[config.mk]
export PLATFORM = asap7
export DESIGN_NAME = muxn_reg_flat
export DESIGN_NICKNAME = d
export VERILOG_FILES = /design/src/rtl/muxn_reg_if.sv /design/src/rtl/muxn_reg.sv /design/src/flat_wrapper.sv
export SDC_FILE = /design/constraint.sdc
export NUM_CORES = 1
export LEC_CHECK = 0
export BUFFER_PORTS_ARGS = -buffer_cell BUFx2_ASAP7_75t_R
export CAP_MARGIN = 15
export CORE_ASPECT_RATIO = 0.7
export CORE_UTILIZATION = 40
export CORNER = BC
export DETAILED_ROUTE_END_ITERATION = 7
export PLACE_DENSITY_LB_ADDON = 0.12
export SLEW_MARGIN = 20
export SYNTH_ARGS = -nofsm -noshare
export SYNTH_HDL_FRONTEND = slang
export SYNTH_SLANG_ARGS = --single-unit
[constraint.sdc]
# times in ps, capacitances in fF
create_clock -name clk -period 190 [get_ports clk]
set_input_delay 28.5 -clock clk [delete_from_list [all_inputs] [get_ports clk]]
set_output_delay 28.5 -clock clk [all_outputs]
set_load 3 [all_outputs]
[src/rtl/muxn_reg_if.sv]
// N-channel mux bus: per-channel valid/ready inputs plus a registered output handshake.
// The sel_err flag exists only when MUXN_REG_SEL_ERR_EN is defined.
interface muxn_reg_if #(
  parameter int unsigned WL = 32,
  parameter int unsigned N  = 4
);
  localparam int unsigned SW = (N > 1) ? $clog2(N) : 1;

  logic [SW-1:0]   mux_sel;
  logic [N*WL-1:0] din;
  logic [N-1:0]    din_valid;
  logic [N-1:0]    din_ready;
  logic [WL-1:0]   dout;
  logic            dout_valid;
  logic            dout_ready;
  logic [SW-1:0]   dout_src;
`ifdef MUXN_REG_SEL_ERR_EN
  logic            sel_err;

  modport master (output mux_sel, din, din_valid, dout_ready,
                  input  din_ready, dout, dout_valid, dout_src, sel_err);
  modport slave  (input  mux_sel, din, din_valid, dout_ready,
                  output din_ready, dout, dout_valid, dout_src, sel_err);
`else
  modport master (output mux_sel, din, din_valid, dout_ready,
                  input  din_ready, dout, dout_valid, dout_src);
  modport slave  (input  mux_sel, din, din_valid, dout_ready,
                  output din_ready, dout, dout_valid, dout_src);
`endif
endinterface

[src/rtl/muxn_reg.sv]
// N-to-1 valid/ready mux with a single output register; explicit select (MODE 0) or round-robin (MODE 1).
// Optional out-of-range select flag enabled by MUXN_REG_SEL_ERR_EN.
module muxn_reg #(
  parameter int unsigned WL   = 32,
  parameter int unsigned N    = 4,
  parameter int unsigned MODE = 0
) (
  input logic     clk,
  input logic     rst,
  muxn_reg_if.slave bus
);
  localparam int unsigned SW = (N > 1) ? $clog2(N) : 1;

  logic [WL-1:0] dout_q;
  logic [SW-1:0] src_q;
  logic          valid_q;
  logic [SW-1:0] rr_ptr;

  logic          grant_valid;
  logic [SW-1:0] grant_idx;
  logic [WL-1:0] sel_word;
  logic          sel_valid;
  logic          load_ok;
  logic          xfer;

  // Grant: explicit select, or first valid channel scanning upward from rr_ptr with wrap.
  always_comb begin
    grant_valid = 1'b0;
    grant_idx   = '0;
    if (MODE == 0) begin
      if (32'(bus.mux_sel) < N) begin
        grant_valid = 1'b1;
        grant_idx   = bus.mux_sel;
      end
    end else begin
      for (int unsigned k = 0; k < N; k++) begin
        if (!grant_valid && bus.din_valid[SW'((32'(rr_ptr) + k) % N)]) begin
          grant_valid = 1'b1;
          grant_idx   = SW'((32'(rr_ptr) + k) % N);
        end
      end
    end
  end

  // Pick the granted channel's word and valid.
  always_comb begin
    sel_word  = '0;
    sel_valid = 1'b0;
    for (int unsigned i = 0; i < N; i++) begin
      if (grant_valid && (grant_idx == SW'(i))) begin
        sel_word  = bus.din[i*WL +: WL];
        sel_valid = bus.din_valid[i];
      end
    end
  end

  assign load_ok       = !valid_q || bus.dout_ready;
  assign xfer          = !rst && load_ok && grant_valid && sel_valid;
  assign bus.din_ready = (!rst && load_ok && grant_valid) ? (N'(1) << grant_idx) : '0;

  assign bus.dout       = dout_q;
  assign bus.dout_src   = src_q;
  assign bus.dout_valid = valid_q;

  // Output register: load on transfer, clear valid on take, otherwise hold.
  always_ff @(posedge clk) begin
    if (rst) begin
      dout_q  <= '0;
      src_q   <= '0;
      valid_q <= 1'b0;
    end else if (xfer) begin
      dout_q  <= sel_word;
      src_q   <= grant_idx;
      valid_q <= 1'b1;
    end else if (bus.dout_ready) begin
      valid_q <= 1'b0;
    end
  end

  // Round-robin pointer moves just past the channel that transferred.
  always_ff @(posedge clk) begin
    if (rst) begin
      rr_ptr <= '0;
    end else if ((MODE == 1) && xfer) begin
      rr_ptr <= (grant_idx == SW'(N - 1)) ? '0 : grant_idx + SW'(1);
    end
  end

`ifdef MUXN_REG_SEL_ERR_EN
  logic sel_err_q;

  always_ff @(posedge clk) begin
    if (rst) begin
      sel_err_q <= 1'b0;
    end else begin
      sel_err_q <= (MODE == 0) && load_ok && (32'(bus.mux_sel) >= N);
    end
  end

  assign bus.sel_err = sel_err_q;
`endif

endmodule

[src/flat_wrapper.sv]
// flat-port wrapper written by rule: the top's interface ports become plain ports
module muxn_reg_flat 
#(
  parameter int unsigned WL   = 32,
  parameter int unsigned N    = 4,
  parameter int unsigned MODE = 0
)
  (clk, rst, bus_mux_sel, bus_din, bus_din_valid, bus_dout_ready, bus_din_ready, bus_dout, bus_dout_valid, bus_dout_src);
  muxn_reg_if #(.WL(WL), .N(N)) bus_i ();
  input logic clk;
  input logic rst;
  input wire logic [$bits(bus_i.mux_sel)-1:0] bus_mux_sel;
  input wire logic [$bits(bus_i.din)-1:0] bus_din;
  input wire logic [$bits(bus_i.din_valid)-1:0] bus_din_valid;
  input wire logic [$bits(bus_i.dout_ready)-1:0] bus_dout_ready;
  output wire logic [$bits(bus_i.din_ready)-1:0] bus_din_ready;
  output wire logic [$bits(bus_i.dout)-1:0] bus_dout;
  output wire logic [$bits(bus_i.dout_valid)-1:0] bus_dout_valid;
  output wire logic [$bits(bus_i.dout_src)-1:0] bus_dout_src;
  assign bus_i.mux_sel = bus_mux_sel;
  assign bus_i.din = bus_din;
  assign bus_i.din_valid = bus_din_valid;
  assign bus_i.dout_ready = bus_dout_ready;
  assign bus_din_ready = bus_i.din_ready;
  assign bus_dout = bus_i.dout;
  assign bus_dout_valid = bus_i.dout_valid;
  assign bus_dout_src = bus_i.dout_src;
  muxn_reg #(.WL(WL), .N(N), .MODE(MODE)) u_core (.clk(clk), .rst(rst), .bus(bus_i));
endmodule
==> flow_summary.toml, run 1 <==
[timing]
fin_ws_ps = 3.52
layout_worst_path_cycle_share_pct = 98.1
tightest_slew_ps = 120
min_period_ps = 186
slew_viol_final = 0
fmax_mhz = 5360
holdWs_ps = 22.1
final_hold_viol_count = 0
grt_setup_unrepaired = "false"
final-setup-viol-count = 0
slew_headroom_pct = 62.5
finalSetupTns_ps = 0
finalClockSkew_ps = 1.73

[finish]
multi_input_area_um2 = 25.4
fillerInstances = 553
drive_gt1_share_pct = 61.0
antenna_cells = 0
fin_util_pct = 56.9
final_cells = 611
final_cell_mix = "174 x BUFx2, 97 x AO21x1, 64 x AND2x2, 40 x INVx1"
fin_area_um2 = 54.7
nNetsFinal = 687
mostFrequentLayoutCell = "BUFx2"
regArea_um2 = 10.2
area_growth_pct = 37.6

[power]
clockPowerShare_pct = 22.4
p_comb_share_pct = 39.9
sw_frac_of_total_pct = 29.7
p_int_mw = 0.648
p_total_mw = 0.922
seqPwrFrac_pct = 37.7
max-vdd-ir-drop_mv = 4.97
powerDensity_nw_per_um2 = 16800
p_leak_nw = 36.6
p_sw_mw = 0.273

[drt]
wire_per_inst_um = 1.77
firstDrtPassIters = 2
drt-initial-drc-count = 104
wl_um = 1080
ant_nets = 0
num_vias = 3802
viasPerCell = 6.22
drcViolationCount = 0

[clock_tree]
cts_tree = "done"
cts_sinks = 35
cts_buffer_depth = 2
htree_levels = 2
clkSlewWorstSetupHoldPaths_ps = 16
cts_root_buffer = "BUFx4"
cts_buffers = 5
clock_latency_ps = 41

[worst_setup_path]
arrival_ps = 158
worstPathMaxFanout = 2
timing.rr.start = "u_core.bus.dout_valid"
crit_buf_inv = 2
cp_slowest_cell = "DFFHQNx1"
startpoint_type = "register"
crit_family = "simple AND/OR/NAND/NOR gates"
critPathRequiredTime_ps = 162
cp_slowest_stage_delay_ps = 42
r2r_cells = 7
endpoint_kind = "output port"
crit_type = "register to output port"
reg2reg_slack_ps = 16
reg2reg_to = "u_core.bus.dout[25]"
path_cells = "NOR2x1 > OR2x2 > OR3x1 > INVx1 > BUFx3"

[die]
io_pins = 176
dieHeight_um = 10.3
die_x_um = 13.9
initial_core_util_pct = 41.3
row_count = 30
fp.coreArea_um2 = 96.2
die_area_um2 = 144

[synth]
synthesis.nets = 521
ys_seq_area_share_pct = 25.7
ys_warn_count = 1
yosysUniqueCellTypes = 18
synthesis.area_um2 = 39.8
syn-instance-count = 384
ys_ff_latch = 35
syn_area_per_cell_um2 = 0.104

[place]
port_buffers = 175
place.gp.congestion = 0.567
dpl.hpwl_um = 852
place_area_um2 = 53.6
placed_cells = 601
dp_worst_setup_slack_ps = 2.86

[worst_hold_path]
hold_depth = 4
min_from = "bus_dout_ready"
holdPathEnd = "u_core.bus.dout_valid"
hold_path_class = "input pin to register"

[status]
status = "complete, no violations"

[global_route]
grt_max_degree = 34
grt_pass1_wl_um = 1710
grt_use_total_pct = 9.06
grt_pass1_vias = 3765
gr-total-overflow = 0

[run]
drv_cap = 0
## power groups by stage
stage                     registers [mW]  logic [mW]  clock network (mW)
after global routing               0.349       0.385               0.218
after floorplan                    0.354       0.247                   0
after CTS                          0.348       0.370               0.208
after detailed placement           0.357       0.367                   0
after global placement             0.356       0.366                   0
final                              0.347       0.368               0.207
## worst max path at each step
stage,start,to,cells after the start
final,u_core.bus.dout_valid,bus_din_ready[0],5
after detailed placement,bus_mux_sel[0],u_core.bus.dout[27],7
after CTS,u_core.bus.dout_valid,bus_din_ready[0],5
after global routing,u_core.bus.dout_valid,bus_din_ready[0],5
after floorplan,bus_mux_sel[0],u_core.bus.dout[10],7
after global placement,bus_mux_sel[0],u_core.bus.dout[26],7
## cells in the mapped netlist
cell type  number  area share (%)
AND2x2         64              14
AND3x1          4            0.88
AO21x1         97              21
AOI211x1        1            0.44
BUFx2          27             4.9
BUFx3           4            0.88
BUFx6f          1            0.37
DFFHQNx1       35              26
INVx1          40             4.4
INVx2           1            0.15
NAND2x1         1            0.22
NOR2x1         34             7.5
OA211x2        35              10
OA21x2          1            0.26
OAI21x1         1            0.29
OR2x2          35             7.7
OR3x1           2            0.44
OR4x1           1            0.26
## metal layers
| layer | track usage, % | wire length [µm] |
|---|---|---|
| M5 | 4.36 | 78 |
| M4 | 4.65 | 146 |
| M3 | 14.7 | 412 |
| M7 | 0 | 0 |
| M6 | 0 | 0 |
| M2 | 21.2 | 446 |
## flip-flops by register name, summed over array words and instances, names as in the netlist
signal / cells
u_core.bus.dout: 32
u_core.bus.dout_src: 2
u_core.bus.dout_valid: 1
## tightest hold or removal path, stage by stage
cell and delay (ps):
BUFx2 10, NOR2x1 7, BUFx3 14, OA21x2 16
## cell type report
cell class,count,area share (%)
Multi-Input combinational cell,276,46.3
Inverter,41,3.30
Tap cell,60,3.20
Clock buffer,8,1.62
Timing Repair Buffer,191,26.9
Sequential cell,35,18.6
## cell families after synthesis
group	count (synthesis)	share of synthesized area (%)
flip-flops	35	25.7
AND/OR/NAND/NOR	141	31.0
AO/OA/AOI/OAI	135	32.6
buffers and inverters	73	10.7
## what timing repair did
action / CTS / global route
pin swaps: 2 / 3
setup endpoints to repair: 1 / 3
resized for setup: 0 / 4
setup buffers: 2 / 0
hold buffers: 0 / 0
Power figures use the tool's default switching activity.
==> run 2: changes to the inputs <==
==> constraint.sdc (replaced) <==
# times in ps, capacitances in fF
create_clock -name clk -period 190 [get_ports clk]
set_input_delay 9.5 -clock clk [delete_from_list [all_inputs] [get_ports clk]]
set_output_delay 9.5 -clock clk [all_outputs]
set_load 3 [all_outputs]
==> flow_summary.toml, run 2 (synthesized netlist as in run 1, its figures left out) <==
[status]
status = "complete, no violations"

[finish]
final_cells = 607
fin_util_pct = 56.2
nNetsFinal = 684
final_cell_mix = "176 x BUFx2, 97 x AO21x1, 64 x AND2x2, 40 x INVx1"
multi_input_area_um2 = 25.3
fillerInstances = 587
regArea_um2 = 10.2
area_growth_pct = 36.0
drive_gt1_share_pct = 60.5
antenna_cells = 0
mostFrequentLayoutCell = "BUFx2"
largest_register_ffs = 32

[timing]
min_period_ps = 177
tightest_slew_ps = 66.5
final_hold_viol_count = 0
final-setup-viol-count = 0
fmax_mhz = 5660
grt_setup_unrepaired = "false"
slew_headroom_pct = 79.2
fin_ws_ps = 13.4
finalSetupTns_ps = 0
slew_viol_final = 0
layout_worst_path_cycle_share_pct = 93.0
finalClockSkew_ps = 1.94

[clock_tree]
clock_latency_ps = 41
cts_root_buffer = "BUFx4"
cts_buffers = 5
cts_sinks = 35
cts_buffer_depth = 2
htree_levels = 2
clkSlewWorstSetupHoldPaths_ps = 16
cts_tree = "done"
cts_resized = 0

[die]
die_x_um = 13.9
fp.coreArea_um2 = 96.2
die_area_um2 = 144
io_pins = 176
row_count = 30
dieHeight_um = 10.3
initial_core_util_pct = 41.3

[worst_setup_path]
reg2reg_slack_ps = 22
crit_type = "register to output port"
critPathRequiredTime_ps = 181
timing.rr.start = "u_core.bus.dout_valid"
cp-startpoint = "u_core.bus.dout_valid"
worstPathMaxFanout = 5
endpoint_kind = "output port"
r2r_cells = 6
startpoint_type = "register"
reg2reg_to = "u_core.bus.dout[31]"
arrival_ps = 167

[global_route]
gr-total-overflow = 0
grt_max_degree = 37
grt_use_total_pct = 9.06
grt_pass1_vias = 3811
grt_pass1_wl_um = 1710

[drt]
ant_nets = 0
firstDrtPassIters = 3
viasPerCell = 6.22
drcViolationCount = 0
wire_per_inst_um = 1.75
wl_um = 1060
drt-initial-drc-count = 94
num_vias = 3777

[power]
max-vdd-ir-drop_mv = 4.26
p_leak_nw = 35.8
powerDensity_nw_per_um2 = 16900

[place]
place.gp.congestion = 0.568
dpl.hpwl_um = 820
placed_cells = 599
port_buffers = 175
dp_worst_setup_slack_ps = 18.3

[worst_hold_path]
holdPathEnd = "u_core.bus.dout_valid"
min_from = "bus_dout_ready"
hold_path_class = "input pin to register"
hold_depth = 4

[run]
drv_cap = 0
-- run 2: cell types whose count changed in the layout (fill, tap and decap cells not counted), sizes merged --
cell	delta
BUF	-4
-- run 2: metrics by stage --
stage | hold WS [ps] | cell area [µm²] | power [mW]
finish | 3.15 | 54.1 | 0.913
floorplan | 22.9 | 39.8 | 0.601
global route | 1.94 | 54.1 | 0.944
CTS | 1.87 | 54.1 | 0.920
detailed placement | 36.1 | 53.2 | 0.718
global placement | 36.1 | 53.2 | 0.717
-- run 2: cell type report --
cell class | instances | share of cell area, %
Multi-Input combinational cell | 276 | 46.8
Inverter | 41 | 3.34
Timing Repair Buffer | 188 | 26.2
Sequential cell | 35 | 18.9
Clock buffer | 7 | 1.59
Tap cell | 60 | 3.23
-- run 2: repair_timing --
action                                 CTS  global route
hold buffers                             1             0
setup buffers                            0             0
endpoints found under the hold margin    1             0
-- run 2: worst max-delay path, stage by stage (launching register included) --
cell and delay [ps]:
DFFHQNx1 42, NOR2x1 16, OR2x2 24, OR3x1 22, INVx1 6, BUFx2 16
-- run 2: how the worst max path moves through the flow --
stage	to	slack (ps)	cells after the start
after floorplan	u_core.bus.dout[10]	21	6
after global placement	u_core.bus.dout[27]	20	7
after detailed placement	u_core.bus.dout[26]	18	7
after CTS	bus_din_ready[0]	12	5
after global routing	bus_din_ready[0]	7	5
final	bus_din_ready[0]	13	5
-- run 2: power breakdown --
group	internal [mW]	switching, mW	leakage, nW
clock	0.111	0.0941	0.696
combinational	0.206	0.154	29.5
sequential	0.325	0.0228	5.63
-- run 2: metal layers --
layer | routed length, µm | global-route usage, % | up-vias
M1 | - | - | 1582
M2 | 440 | 21.3 | 1821
M3 | 384 | 14.0 | 271
M4 | 143 | 5.00 | 103
M5 | 92 | 4.86 | 0
M6 | 0 | 0 | 0
M7 | 0 | 0 | -
==> run 3: changes to the inputs <==
- CORE_UTILIZATION: 40 -> 47
==> flow_summary.toml, run 3 (synthesized netlist as in run 1, its figures left out) <==
[status]
status = "complete, no violations"

[timing]
fin_ws_ps = 12.1
tightest_slew_ps = 68.8
slew_headroom_pct = 78.5
finalClockSkew_ps = 2.22
final-setup-viol-count = 0
layout_worst_path_cycle_share_pct = 93.6
slew_viol_final = 0
min_period_ps = 178
finalSetupTns_ps = 0
grt_setup_unrepaired = "false"
fmax_mhz = 5620
final_hold_viol_count = 0

[die]
initial_core_util_pct = 48.0
io_pins = 176
fp.coreArea_um2 = 82.9
dieHeight_um = 9.70
die_area_um2 = 126
row_count = 28
die_x_um = 13.0

[power]
p_total_mw = 0.898
powerDensity_nw_per_um2 = 16600
p_leak_nw = 35.8
max-vdd-ir-drop_mv = 7.14

[place]
port_buffers = 175
dpl.hpwl_um = 817
dp_worst_setup_slack_ps = 16.7
place.gp.congestion = 0.529
place_area_um2 = 53.1

[worst_setup_path]
r2r_cells = 6
cp-endpoint = "bus_din_ready[0]"
cp_slowest_stage_delay_ps = 42
reg2reg_slack_ps = 16
endpoint_kind = "output port"
reg2reg_to = "u_core.bus.dout[4]"
cp_slowest_cell = "DFFHQNx1"
startpoint_type = "register"
critPathRequiredTime_ps = 181
timing.rr.start = "u_core.bus.dout_valid"
cp-startpoint = "u_core.bus.dout_valid"
path_cells = "NOR2x1 > OR2x2 > OR3x1 > INVx1 > BUFx2"
worstPathMaxFanout = 5
crit_type = "register to output port"
arrival_ps = 168

[finish]
fin_area_um2 = 54.0
largest_register_ffs = 32
fin_util_pct = 65.2
antenna_cells = 0
drive_gt1_share_pct = 60.6
area_growth_pct = 35.7
mostFrequentLayoutCell = "BUFx2"
nNetsFinal = 684
fillerInstances = 508
final_cell_mix = "177 x BUFx2, 97 x AO21x1, 64 x AND2x2, 40 x INVx1"

[drt]
wire_per_inst_um = 1.74
drt-initial-drc-count = 71
viasPerCell = 6.32
drcViolationCount = 0
wl_um = 1050
ant_nets = 0
firstDrtPassIters = 3
num_vias = 3816

[clock_tree]
cts_resized = 0
clkSlewWorstSetupHoldPaths_ps = 16
cts_buffers = 5
cts_root_buffer = "BUFx4"
cts_tree = "done"
cts_sinks = 35
clock_latency_ps = 41
cts_buffer_depth = 2
htree_levels = 2

[global_route]
gr-total-overflow = 0
grt_use_total_pct = 10.1
grt_pass1_vias = 3721
grt_pass1_wl_um = 1670
grt_max_degree = 43

[worst_hold_path]
hold_path_class = "input pin to register"

[run]
drv_cap = 0
run 3: changes by cell type in the layout (fill, tap and decap cells not counted):
cell | before | now
BUFx12 | 1 | 0
BUFx2 | 176 | 177
BUFx3 | 7 | 6
BUFx4f | 1 | 2
BUFx6f | 5 | 6
run 3: timing repair:
action	in CTS	in global routing
endpoints found under the hold margin	1	0
hold buffers	1	0
setup buffers	0	0
run 3: final cells by class:
type | instances | area, µm² | area share [%]
inverter | 41 | 1.81 | 3.35
timing repair buffer | 188 | 14.2 | 26.3
clock buffer | 8 | 0.816 | 1.51
multi-input combinational | 276 | 25.3 | 46.9
sequential | 35 | 10.2 | 18.9
tap | 56 | 1.63 | 3.02
run 3: worst min path at each step:
| stage | start | end | slack (ps) | cells after the start |
|---|---|---|---|---|
| global placement | bus_dout_ready | u_core.bus.dout_valid | 37 | 3 |
| finish | bus_dout_ready | u_core.bus.dout_valid | 3 | 4 |
| CTS | bus_dout_ready | u_core.bus.dout_valid | 3 | 4 |
| detailed placement | bus_dout_ready | u_core.bus.dout_valid | 36 | 3 |
| floorplan | bus_dout_ready | u_core.bus.dout_valid | 23 | 2 |
| global route | bus_dout_ready | u_core.bus.dout_valid | 3 | 4 |
run 3: critical path, delay by kind of cell (launching register included):
family | cells | cell delay [ps]
simple gates | 3 | 62
flops | 1 | 42
buf+inv | 2 | 22
run 3: report_power, final:
| part | internal [mW] | switching, mW |
|---|---|---|
| logic | 0.207 | 0.154 |
| clock network | 0.0950 | 0.0947 |
| registers | 0.325 | 0.0225 |
| total | 0.627 | 0.271 |
run 3: layer usage:
layer | track usage (%) | up-vias | wire, µm
M2 | 22.0 | 1823 | 368
M4 | 5.60 | 113 | 153
M1 | - | 1583 | -
M5 | 6.28 | 0 | 104
M7 | 0 | - | 0
M3 | 16.7 | 297 | 424
M6 | 0 | 0 | 0
run 3: per-stage QoR:
step / cells / hold WS [ps]
after detailed placement: 595 / 36.3
final: 604 / 3.31
after global routing: 604 / 2.82
after global placement: 595 / 36.6
after floorplan: 384 / 22.9
after CTS: 604 / 2.82
